**config.mk**
```make
export PLATFORM = asap7
export DESIGN_NAME = mux2_rr_arbiter
export DESIGN_NICKNAME = d
export VERILOG_FILES = /design/src/rtl/mux2_rr_arbiter.sv
export SDC_FILE = /design/constraint.sdc
export NUM_CORES = 1
export LEC_CHECK = 0
export BUFFER_PORTS_ARGS = -buffer_cell BUFx4_ASAP7_75t_R
export CAP_MARGIN = 10
export CORE_AREA = 1 1 5.1 5.3
export CORNER = TC
export CTS_CLUSTER_SIZE = 16
export DETAILED_ROUTE_END_ITERATION = 6
export DIE_AREA = 0 0 6.1 6.3
export GPL_TIMING_DRIVEN = 0
export HOLD_SLACK_MARGIN = 8.0
export PLACE_DENSITY_LB_ADDON = 0.2
export SYNTH_ARGS = -nofsm -noshare
export SYNTH_HDL_FRONTEND = slang
export SYNTH_SLANG_ARGS = --single-unit
```
**constraint.sdc**
```tcl
# times in ps, capacitances in fF
create_clock -name clk -period 400 [get_ports clk]
set_clock_uncertainty 5 [all_clocks]
set_input_delay 20 -clock clk [delete_from_list [all_inputs] [get_ports clk]]
set_output_delay 20 -clock clk [all_outputs]
set_load 1 [all_outputs]
```
**src/rtl/mux2_rr_arbiter.sv**
```systemverilog
// mux2_rr_arbiter
// Round-robin arbiter and sequencer placed in front of a 2:1 data mux.
// Two requesters share one output path. The block grants one requester at a
// time and keeps that grant while its owner holds the request. The mux select
// is driven from a registered state. When both sides request from idle, the
// requester that was not granted most recently wins.
//
// Optional feature: define MUX2_ARB_TIMEOUT_EN to add a hold counter. With the
// counter, an owner that has held the path for TIMEOUT cycles is pre-empted
// if the other side is waiting. Without the macro the grant is held for as
// long as the owner requests.
module mux2_rr_arbiter #(
    parameter int DATA_W  = 1,
    parameter int TIMEOUT = 8
) (
    input  logic              clk,
    input  logic              rst_n,
    input  logic              req0,
    input  logic              req1,
    input  logic [DATA_W-1:0] d0,
    input  logic [DATA_W-1:0] d1,
    output logic              gnt0,
    output logic              gnt1,
    output logic              s,
    output logic              valid,
    output logic [DATA_W-1:0] y
);

    localparam logic [1:0] ST_IDLE = 2'b00;
    localparam logic [1:0] ST_GNT0 = 2'b01;
    localparam logic [1:0] ST_GNT1 = 2'b10;

    // The hold counter is 8 bits wide, so the hold limit must fit in it.
    if (TIMEOUT < 2 || TIMEOUT > 255) begin : g_timeout_range_check
        $error("mux2_rr_arbiter: TIMEOUT must be in 2..255");
    end

    logic [1:0] r_state;
    logic       r_last;     // index of the most recently granted requester
    logic       r_s;
    logic [1:0] w_next_state;
    logic       w_enter;    // a new grant starts at the coming edge
    logic       w_expired;  // the current owner has used up its hold budget

`ifdef MUX2_ARB_TIMEOUT_EN
    logic [7:0] r_cnt;

    assign w_expired = (r_cnt >= 8'(TIMEOUT - 1));

    // Hold counter: cleared on each grant entry, counts cycles spent in a grant
    always_ff @(posedge clk or negedge rst_n) begin
        if (!rst_n) begin
            r_cnt <= 8'd0;
        end else if (w_enter) begin
            r_cnt <= 8'd0;
        end else if (r_state != ST_IDLE && r_cnt != 8'hFF) begin
            r_cnt <= r_cnt + 8'd1;
        end
    end
`else
    // There is no hold limit, so an owner is never pre-empted.
    assign w_expired = 1'b0;
`endif

    // Next-state arbitration; the outputs depend only on registers
    always_comb begin
        w_next_state = r_state;
        case (r_state)
            ST_IDLE: begin
                if (req0 && !req1) begin
                    w_next_state = ST_GNT0;
                end else if (req1 && !req0) begin
                    w_next_state = ST_GNT1;
                end else if (req0 && req1) begin
                    w_next_state = r_last ? ST_GNT0 : ST_GNT1;
                end else begin
                    w_next_state = ST_IDLE;
                end
            end
            ST_GNT0: begin
                if (!req0) begin
                    w_next_state = req1 ? ST_GNT1 : ST_IDLE;
                end else if (w_expired && req1) begin
                    w_next_state = ST_GNT1;
                end else begin
                    w_next_state = ST_GNT0;
                end
            end
            ST_GNT1: begin
                if (!req1) begin
                    w_next_state = req0 ? ST_GNT0 : ST_IDLE;
                end else if (w_expired && req0) begin
                    w_next_state = ST_GNT0;
                end else begin
                    w_next_state = ST_GNT1;
                end
            end
            default: w_next_state = ST_IDLE;
        endcase
    end

    assign w_enter = (w_next_state != ST_IDLE) && (w_next_state != r_state);

    // State, round-robin pointer and registered mux select
    always_ff @(posedge clk or negedge rst_n) begin
        if (!rst_n) begin
            r_state <= ST_IDLE;
            r_last  <= 1'b1;
            r_s     <= 1'b0;
        end else begin
            r_state <= w_next_state;
            if (w_enter) begin
                r_last <= (w_next_state == ST_GNT1);
            end
            // The select changes only when a grant starts and holds through idle.
            if (w_next_state == ST_GNT1) begin
                r_s <= 1'b1;
            end else if (w_next_state == ST_GNT0) begin
                r_s <= 1'b0;
            end
        end
    end

    assign gnt0  = (r_state == ST_GNT0);
    assign gnt1  = (r_state == ST_GNT1);
    assign s     = r_s;
    assign valid = gnt0 | gnt1;
    assign y     = valid ? (r_s ? d1 : d0) : '0;

endmodule

```
==> results.json, run 1 <==
{
  "run_status": "finished, final reports clean",
  "mappedNetlistArea_um2": 3.75,
  "drc": 0,
  "timing_worst_slew_pin_value_ps": 61.8,
  "grt_max_degree": 8,
  "critPathKind": "flip-flop to output pin",
  "critPathSlowestCell": "DFFASRHQNx1",
  "postSynth.asyncResetShare_pct": 100,
  "cpLargestDelayFamily": "flip-flops",
  "hold_viol": 0,
  "max-cap-violations": 0,
  "synth.avg_cell_area_um2": 0.125,
  "synth.distinct_cells": 12,
  "rsz0062_at_grt": "no",
  "finalMaxSlewViolations": 0,
  "gpl.final_weighted_congestion": 0.457,
  "clk_pin_slew_worst_paths_ps": 9,
  "ctsRootBufferMaster": "BUFx2",
  "area_of_the_die_um2": 38.4,
  "dr_total_vias": 337,
  "firstDrtPassIters": 1,
  "number_of_global_route_vias_before_repair": 297,
  "initial_core_util_pct": 22.8,
  "tritoncts": "done",
  "finalWorstSetupSlack_ps": 175,
  "synth_largest_area_cell": "DFFASRHQNx1",
  "max_freq_ghz": 4.44,
  "cts.path.max_buffers": 2,
  "drtIter0Drc": 0,
  "critical_path.cell_chain": "XOR2x2 -> AND2x2 -> BUFx4",
  "yosys-top-cells-count": "AND2x2 (6), INVx1 (6), AO21x1 (4), DFFASRHQNx1 (4), OA21x2 (3)",
  "synth_top_area_share_pct": 40.5,
  "fin_crit_ps": 225,
  "ant_nets": 0,
  "worstReg2RegStart": "r_state[1]$_DFF_PN0_",
  "cts_htree_levels": 1,
  "dieHeight_um": 6.30,
  "finalNetCount": 56,
  "flow.area_growth_from_synthesis_pct": 63.8,
  "num_antenna_cells": 0,
  "clock_latency_late_sink_ps": 34,
  "vdd.ir_drop.worst_uv": 1630,
  "grt_pass1_wl_um": 112,
  "yosys_most_used_dff": "DFFASRHQNx1",
  "std_cell_rows": 15,
  "timing.critical_path.from": "r_state[0]$_DFF_PN0_",
  "netlist_top_cells_area": "DFFASRHQNx1 (40%), AND2x2 (14%), AO21x1 (9.3%)",
  "drive_gt1_share_pct": 56.3,
  "overflow": 0,
  "fin_setup_tns_ps": 0,
  "post_route_clock_period_utilization_pct": 56.4,
  "leakagePower_nw": 4.20,
  "ys_warn_count": 1,
  "worstHoldPathType": "input pin to async pin",
  "critical_path.n_buffers_inverters": 1,
  "top_level_ports": 11,
  "synth.ff_latch_count": 4,
  "postCtsSetupBuffers": 0,
  "postRouteWirelength_um": 68,
  "worstPathRequired_ps": 375,
  "fillCellCount": 96,
  "critical_path_fanouts_max": 7,
  "setup.worst_path.end_class": "output pin",
  "grt.total_usage_pct": 2.43,
  "critical_path_arrival_ps": 200,
  "critical-path-max-stage-delay_ps": 80,
  "max_slew_margin_pct": 80.7,
  "setup_viol": 0,
  "start_kind": "flip-flop",
  "dp_hpwl_um": 57.4,
  "die_x_um": 6.10,
  "avgRoutedWirePerCell_um": 0.872,
  "routed_via_density": 4.32,
  "clock-sinks": 4,
  "cts_made_buffers": 3,
  "preCtsSetupSlack_ps": 202,
  "io_buffer_count": 10,
  "synthCells": 30,
  "synth_seq_area_share_pct": 40.5,
  "ctsResizeCount": 0,
  "core_um2": 16.4,
  "cell_area_power_density_nw_per_um2": 9500
}
[what timing repair did]
item / in CTS / in global routing
hold buffers: 2 / 0
endpoints found under the hold margin: 4 / 0
setup endpoints to repair: 0 / 0
[power breakdown]
part | internal [mW] | switching [mW]
clock network | 0.00752 | 0.00436
logic | 0.0187 | 0.00915
registers | 0.0144 | 0.00421
total | 0.0406 | 0.0177
[path summary, 6_finish.rpt]
check,cells past startpoint,to,slack [ps]
setup / recovery,3,y,175
hold / removal,3,r_state[0]$_DFF_PN0_,10
setup reg to reg,4,s$_DFFE_PN0P_,206
hold reg to reg,1,s$_DFFE_PN0P_,56
max in group asynchronous,3,r_last$_DFFE_PN1P_,356
min in group clk,2,r_state[1]$_DFF_PN0_,10
[final cells by class]
| class | instances | area [um^2] | area share [%] |
|---|---|---|---|
| multi-input combinational | 18 | 1.78 | 29.0 |
| sequential | 4 | 1.52 | 24.7 |
| timing repair buffer | 12 | 1.17 | 19.0 |
| tap | 30 | 0.875 | 14.3 |
| inverter | 6 | 0.262 | 4.28 |
| clock buffer | 3 | 0.219 | 3.56 |
| tie | 4 | 0.175 | 2.85 |
| buffer | 1 | 0.146 | 2.38 |
[worst reg2reg max path: cells and delay by family, from the launching register on]
kind | cells | stage delay [ps]
simple gates | 1 | 31
buf+inv | 1 | 19
flops | 1 | 75
compound gates | 2 | 44
[sequential cells by signal, indices dropped and copies added (netlist names)]
signal   count
r_state      2
r_last       1
s            1
[cells in the final DEF (no fill, tap or decap), types with 3 or more instances in the layout]
cell,netlist,routed
BUFx2,0,5
DFFASRHQNx1,4,4
TIEHIx1,1,4
INVx1,6,6
OA21x2,3,3
AND2x2,6,6
AO21x1,4,4
BUFx4,0,10
[cell families after synthesis]
family	share of synthesized area [%]
AO/OA/AOI/OAI	26.8
XOR/XNOR	4.28
buffers and inverters	10.9
flip-flops	40.5
other	1.17
AND/OR/NAND/NOR	16.3
[metal layers]
layer	GRT usage [%]	vias up	wire, um	part of all wire [%]
M2	5.34	184	29	43
M4	1.38	8	9	13
M5	1.85	0	3	4.4
M1	-	127	-	-
M3	3.66	18	26	38
M7	0	-	0	0
M6	0	0	0	0
[per-stage QoR]
step	area (um^2)	cells	utilization [%]	total power, mW	hold WS (ps)
floorplan	3.88	33	-	0.0360	-11.7
global placement	5.77	73	35.2	0.0465	14.0
detailed placement	5.77	73	35.2	0.0465	13.9
CTS	6.14	78	37.4	0.0587	10.0
global route	6.14	78	37.4	0.0607	9.74
finish	6.14	78	37.4	0.0583	10.1
No activity file was read; power rests on OpenSTA's default activity.
==> inputs of run 2 (changes only) <==
clock period = 230 ps   (was 400 ps; I/O delays follow)
==> run 2 against run 1 <==
Hold slack gained 7.0 ps. First-iteration DRC count is the same. Utilization grew 0.89 points. Highest routed layer unchanged. Critical path depth is the same. Routed wire length grew 1.5%. Setup slack lost 160 ps. Power grew 75%.
==> results.json, run 2 (synthesis gave the netlist of run 1 again) <==
{
  "routed_via_density": 4.29,
  "vdd.ir_drop.worst_uv": 2860,
  "grt_max_degree": 8,
  "layout.cells.most_common": "BUFx4",
  "rsz0062_at_grt": "no",
  "top_level_ports": 11,
  "critical_path_arrival_ps": 201,
  "top_register": "r_state",
  "firstDrtPassIters": 1,
  "clock_latency_late_sink_ps": 34,
  "share_clk_of_total_power_pct": 20.2,
  "finalMaxSlewViolations": 0,
  "hold_viol": 0,
  "number_of_global_route_vias_before_repair": 310,
  "clk_pin_slew_worst_paths_ps": 9,
  "finalNetCount": 58,
  "fin_setup_tns_ps": 0,
  "max_slew_margin_pct": 80.5,
  "max_freq_ghz": 4.60,
  "grt_pass1_wl_um": 115,
  "initial_core_util_pct": 22.8,
  "leakagePower_nw": 4.34,
  "post_route_clock_period_utilization_pct": 94.6,
  "start_kind": "flip-flop",
  "area_of_the_die_um2": 38.4,
  "post-route-util_pct": 38.3,
  "postCtsSetupBuffers": 0,
  "worstReg2RegEnd": "s$_DFFE_PN0P_",
  "ant_nets": 0,
  "fin_crit_ps": 218,
  "io_buffer_count": 10,
  "critical_path_fanouts_max": 7,
  "setup.worst_path.end_class": "output pin",
  "overflow": 0,
  "die_x_um": 6.10,
  "avgRoutedWirePerCell_um": 0.863,
  "worstReg2RegStart": "r_state[1]$_DFF_PN0_",
  "core_um2": 16.4,
  "ctsResizeCount": 0,
  "cts_htree_levels": 1,
  "drive_gt1_share_pct": 58.0,
  "dieHeight_um": 6.30,
  "ctsRootBufferMaster": "BUFx2",
  "run_status": "finished, final reports clean",
  "setup_viol": 0,
  "clock-sinks": 4,
  "power.share.combinational_pct": 48.0,
  "power.share.switching_pct": 30.4,
  "most_frequent_cells_in_the_layout": "BUFx4 (10), BUFx2 (7), INVx1 (6), AND2x2 (6)",
  "sequentialPowerShare_pct": 31.7,
  "std_cell_rows": 15,
  "drtIter0Drc": 0,
  "max-cap-violations": 0,
  "dp_hpwl_um": 57.4,
  "flow.area_growth_from_synthesis_pct": 67.7,
  "dr_total_vias": 343,
  "cts_made_buffers": 3,
  "worstHoldPathType": "input pin to async pin",
  "ff2ff_setup_slack_ps": 36,
  "critPathKind": "flip-flop to output pin",
  "grt.total_usage_pct": 2.46,
  "timing_worst_slew_pin_value_ps": 62.5,
  "internal-power_mw": 0.0710,
  "p_switching_mw": 0.0310,
  "r2r.worst_path.cells": 4,
  "number_of_flip_flops_in_the_largest_register": 2,
  "postRouteWirelength_um": 69,
  "cell_area_power_density_nw_per_um2": 16200,
  "gpl.final_weighted_congestion": 0.457,
  "worstPathRequired_ps": 214,
  "hold_buffers": 4,
  "cts.path.max_buffers": 2,
  "num_antenna_cells": 0,
  "drc": 0,
  "tritoncts": "done"
}
## run 2: area by class of cell
class / count / area (um^2)
fillers: 92 / 10.1
multi-input cells: 18 / 1.78
flip-flops and latches: 4 / 1.52
repair buffers: 14 / 1.31
well taps: 30 / 0.875
inverters: 6 / 0.262
clock buffers: 3 / 0.219
tie cells: 4 / 0.175
plain buffers: 1 / 0.146
## run 2: power by group through the flow
stage               Clock, mW  Combinational (mW)  Sequential [mW]
finish                 0.0207              0.0490           0.0324
global route           0.0218              0.0514           0.0329
CTS                    0.0208              0.0493           0.0325
detailed placement          0              0.0481           0.0327
global placement            0              0.0482           0.0327
floorplan                   0              0.0309           0.0316
## run 2: critical path: stages (launching register included)
cell and delay [ps]:
DFFASRHQNx1 80, XOR2x2 44, AND2x2 19, BUFx4 22
## run 2: worst max-delay path by stage
stage,from,endpoint,depth (start not counted)
after floorplan,r_state[1]$_DFF_PN0_,s$_DFFE_PN0P_,4
after global placement,r_state[1]$_DFF_PN0_,s$_DFFE_PN0P_,4
after detailed placement,r_state[1]$_DFF_PN0_,s$_DFFE_PN0P_,4
after CTS,r_state[0]$_DFF_PN0_,y,3
after global routing,r_state[0]$_DFF_PN0_,y,3
final,r_state[0]$_DFF_PN0_,y,3
## run 2: routing by layer
layer / routed length [um] / GRT usage [%]
M7: 0 / 0
M6: 0 / 0
M5: 4 / 1.96
M4: 10 / 1.26
M3: 26 / 3.74
M2: 28 / 5.45
## run 2: per-stage QoR
stage	cell area, um^2	instances	total power [mW]	hold slack (ps)	worst slack (ps)
after detailed placement	5.77	73	0.0809	5.38	32.1
after CTS	6.28	80	0.103	17.1	12.4
final	6.28	80	0.102	17.2	12.5
after global routing	6.28	80	0.106	17.3	7.99
after global placement	5.77	73	0.0809	5.49	32.0
after floorplan	3.88	33	0.0626	-20.2	41.6
==> inputs of run 3 (changes only) <==
ABC_AREA = 1   (was not set)
==> run 3 against run 2 <==
Via count is 7.9% lower. Non-clock buffer count unchanged. Sequential cell count unchanged. Combinational power grew 110%. Global-route usage hardly changed. Final cell count increased by 3.8%. Routed wire length shrank 4.3%. Setup slack worse by 0.35 ps. Fmax shrank 0.16%. Critical path type unchanged. Register-to-register slack improved by 8 ps. Synthesized cell count grew 13%.
==> results.json, run 3 <==
{
  "most_frequent_cells_in_the_layout": "BUFx4 (10), INVx1 (6), BUFx2 (6)",
  "ant_nets": 0,
  "hold_viol": 0,
  "finalMaxSlewViolations": 0,
  "fin_setup_tns_ps": 0,
  "cell_area_power_density_nw_per_um2": 24500,
  "std_cell_rows": 15,
  "avgRoutedWirePerCell_um": 0.795,
  "core_um2": 16.4,
  "fillCellCount": 108,
  "num_antenna_cells": 0,
  "run_status": "finished, final reports clean",
  "ctsResizeCount": 0,
  "flow.area_growth_from_synthesis_pct": 56.3,
  "clk_pin_slew_worst_paths_ps": 9,
  "grt_max_degree": 7,
  "worstHoldPathType": "input pin to flip-flop",
  "clock-sinks": 4,
  "dieHeight_um": 6.30,
  "design_power_total_mw": 0.168,
  "ff2ff_setup_slack_ps": 44,
  "fin_crit_ps": 218,
  "most_used_standard_cell_by_instance_count_after_synthesis": "INVx1",
  "max_slew_margin_pct": 87.3,
  "drive_gt1_share_pct": 45.3,
  "layout.cells.most_common": "BUFx4",
  "critical_path_fanouts_max": 6,
  "dp_hpwl_um": 58.6,
  "synth.distinct_cells": 12,
  "synth_top_area_share_pct": 34.7,
  "timing_worst_slew_pin_value_ps": 40.5,
  "number_of_flip_flops_in_the_largest_register": 2,
  "timing.hold.worst_path_depth": 4,
  "clock_latency_late_sink_ps": 34,
  "setup.worst_path.end_class": "output pin",
  "synth.avg_cell_area_um2": 0.129,
  "tritoncts": "done",
  "final_cell_area_um2": 6.84,
  "max-cap-violations": 0,
  "worstReg2RegStart": "r_state[0]$_DFF_PN0_",
  "initial_core_util_pct": 26.7,
  "critPathSlowestCell": "DFFASRHQNx1",
  "cts.path.max_buffers": 2,
  "gpl.final_weighted_congestion": 0.463,
  "ys_warn_count": 1,
  "yosys_most_used_dff": "DFFASRHQNx1",
  "die_x_um": 6.10,
  "top_register": "r_state",
  "max_freq_ghz": 4.59,
  "drtIter0Drc": 5,
  "critical-path-max-stage-delay_ps": 58,
  "routed_via_density": 3.81,
  "finalNetCount": 61,
  "start_kind": "flip-flop",
  "min-delay-start": "req1",
  "drc": 0,
  "synth_seq_area_share_pct": 34.7,
  "io_buffer_count": 10,
  "worstPathRequired_ps": 214,
  "critical_path.cell_chain": "BUFx6f -> XOR2x2 -> AND2x2 -> BUFx4",
  "netlist_top_cells_area": "DFFASRHQNx1 (35%), AOI21x1 (13%), OAI21x1 (8.0%)",
  "synth_largest_area_cell": "DFFASRHQNx1",
  "hold_end": "r_state[0]$_DFF_PN0_",
  "number_of_global_route_vias_before_repair": 326,
  "vdd.ir_drop.worst_uv": 3650,
  "critPathKind": "flip-flop to output pin",
  "cts_made_buffers": 3,
  "top_level_ports": 11,
  "leakagePower_nw": 4.73,
  "overflow": 0,
  "postSynth.asyncResetShare_pct": 100,
  "grt_pass1_wl_um": 117,
  "critical_path_arrival_ps": 201,
  "grt.total_usage_pct": 2.48,
  "post_route_clock_period_utilization_pct": 94.7,
  "yosys-top-cells-count": "INVx1 (6), AOI21x1 (5), DFFASRHQNx1 (4)",
  "cts_htree_levels": 1,
  "synthCells": 34,
  "worstReg2RegEnd": "r_last$_DFFE_PN1P_",
  "place_area_um2": 6.40,
  "area_of_the_die_um2": 38.4,
  "setup_viol": 0,
  "mappedNetlistArea_um2": 4.37,
  "firstDrtPassIters": 2,
  "ctsRootBufferMaster": "BUFx2",
  "r2r.worst_path.cells": 5,
  "dr_total_vias": 316,
  "rsz0062_at_grt": "no",
  "postRouteWirelength_um": 66,
  "synth.ff_latch_count": 4
}
-- run 3: cell types whose count changed in the layout (fill, tap and decap cells not counted), moves of 2 or more --
cell / delta
NAND2x2: +2
AO21x1: -3
OAI21x1: +3
NAND2x1: +2
AOI21x1: +4
NOR2x1: +3
AND2x2: -3
OA21x2: -3
-- run 3: layer usage --
layer	track usage (%)	vias up	routed length [um]
M7	0	-	0
M6	0	0	0
M5	2.07	0	4
M4	1.03	9	7
M3	4.07	16	29
M2	5.24	155	25
M1	-	136	-
-- run 3: repair_timing --
item,CTS,global route
hold buffers,3,0
setup buffers,0,0
endpoints found under the hold margin,4,0
endpoints found under the setup margin,0,0
-- run 3: power by group --
group,internal (mW),switching (mW)
registers,0.0339,0.00734
logic,0.0566,0.0488
clock network,0.0131,0.00794
-- run 3: worst max-delay path: cells and delay by family (launching register included) --
| family | cells | cell delay [ps] |
|---|---|---|
| AND/OR/NAND/NOR | 1 | 21 |
| buffers and inverters | 2 | 48 |
| XOR/XNOR | 1 | 39 |
| flip-flops | 1 | 58 |
-- run 3: cell families (layout without fill, tap and decap cells) --
family	Yosys count	after routing	share of synthesized area, %
flops	4	4	34.7
simple gates	11	11	24.7
buf+inv	8	24	12.7
other cells	1	4	1.00
compound gates	9	9	23.3
xor+xnor	1	1	3.67
-- run 3: worst max-delay path by stage --
stage | startpoint | end | slack [ps] | cells after the start
2_1_floorplan | r_state[1]$_DFF_PN0_ | r_last$_DFFE_PN1P_ | 42 | 5
3_3_place_gp | r_state[1]$_DFF_PN0_ | r_last$_DFFE_PN1P_ | 38 | 5
3_5_place_dp | r_state[1]$_DFF_PN0_ | r_last$_DFFE_PN1P_ | 39 | 5
4_1_cts | r_state[1]$_DFF_PN0_ | y | 12 | 4
5_1_grt | r_state[1]$_DFF_PN0_ | y | 7 | 4
6_report | r_state[1]$_DFF_PN0_ | y | 12 | 4
-- run 3: through the flow --
step                util (%)  worst slack [ps]  instances  hold WS (ps)
floorplan                  -              41.6         37         -20.2
global placement        39.0              38.1         77          5.39
detailed placement      39.0              38.6         77          5.32
CTS                     41.7              11.6         83          16.7
global route            41.7              7.03         83          17.3
finish                  41.7              12.1         83          16.8
-- run 3: layout make-up --
cell class	count	area (um^2)	share of cell area [%]
clock buffer	3	0.219	3.20
inverter	6	0.262	3.84
tie	4	0.175	2.56
buffer	2	0.292	4.26
timing repair buffer	13	1.24	18.1
tap	30	0.875	12.8
sequential	4	1.52	22.2
multi-input combinational	21	2.26	33.0
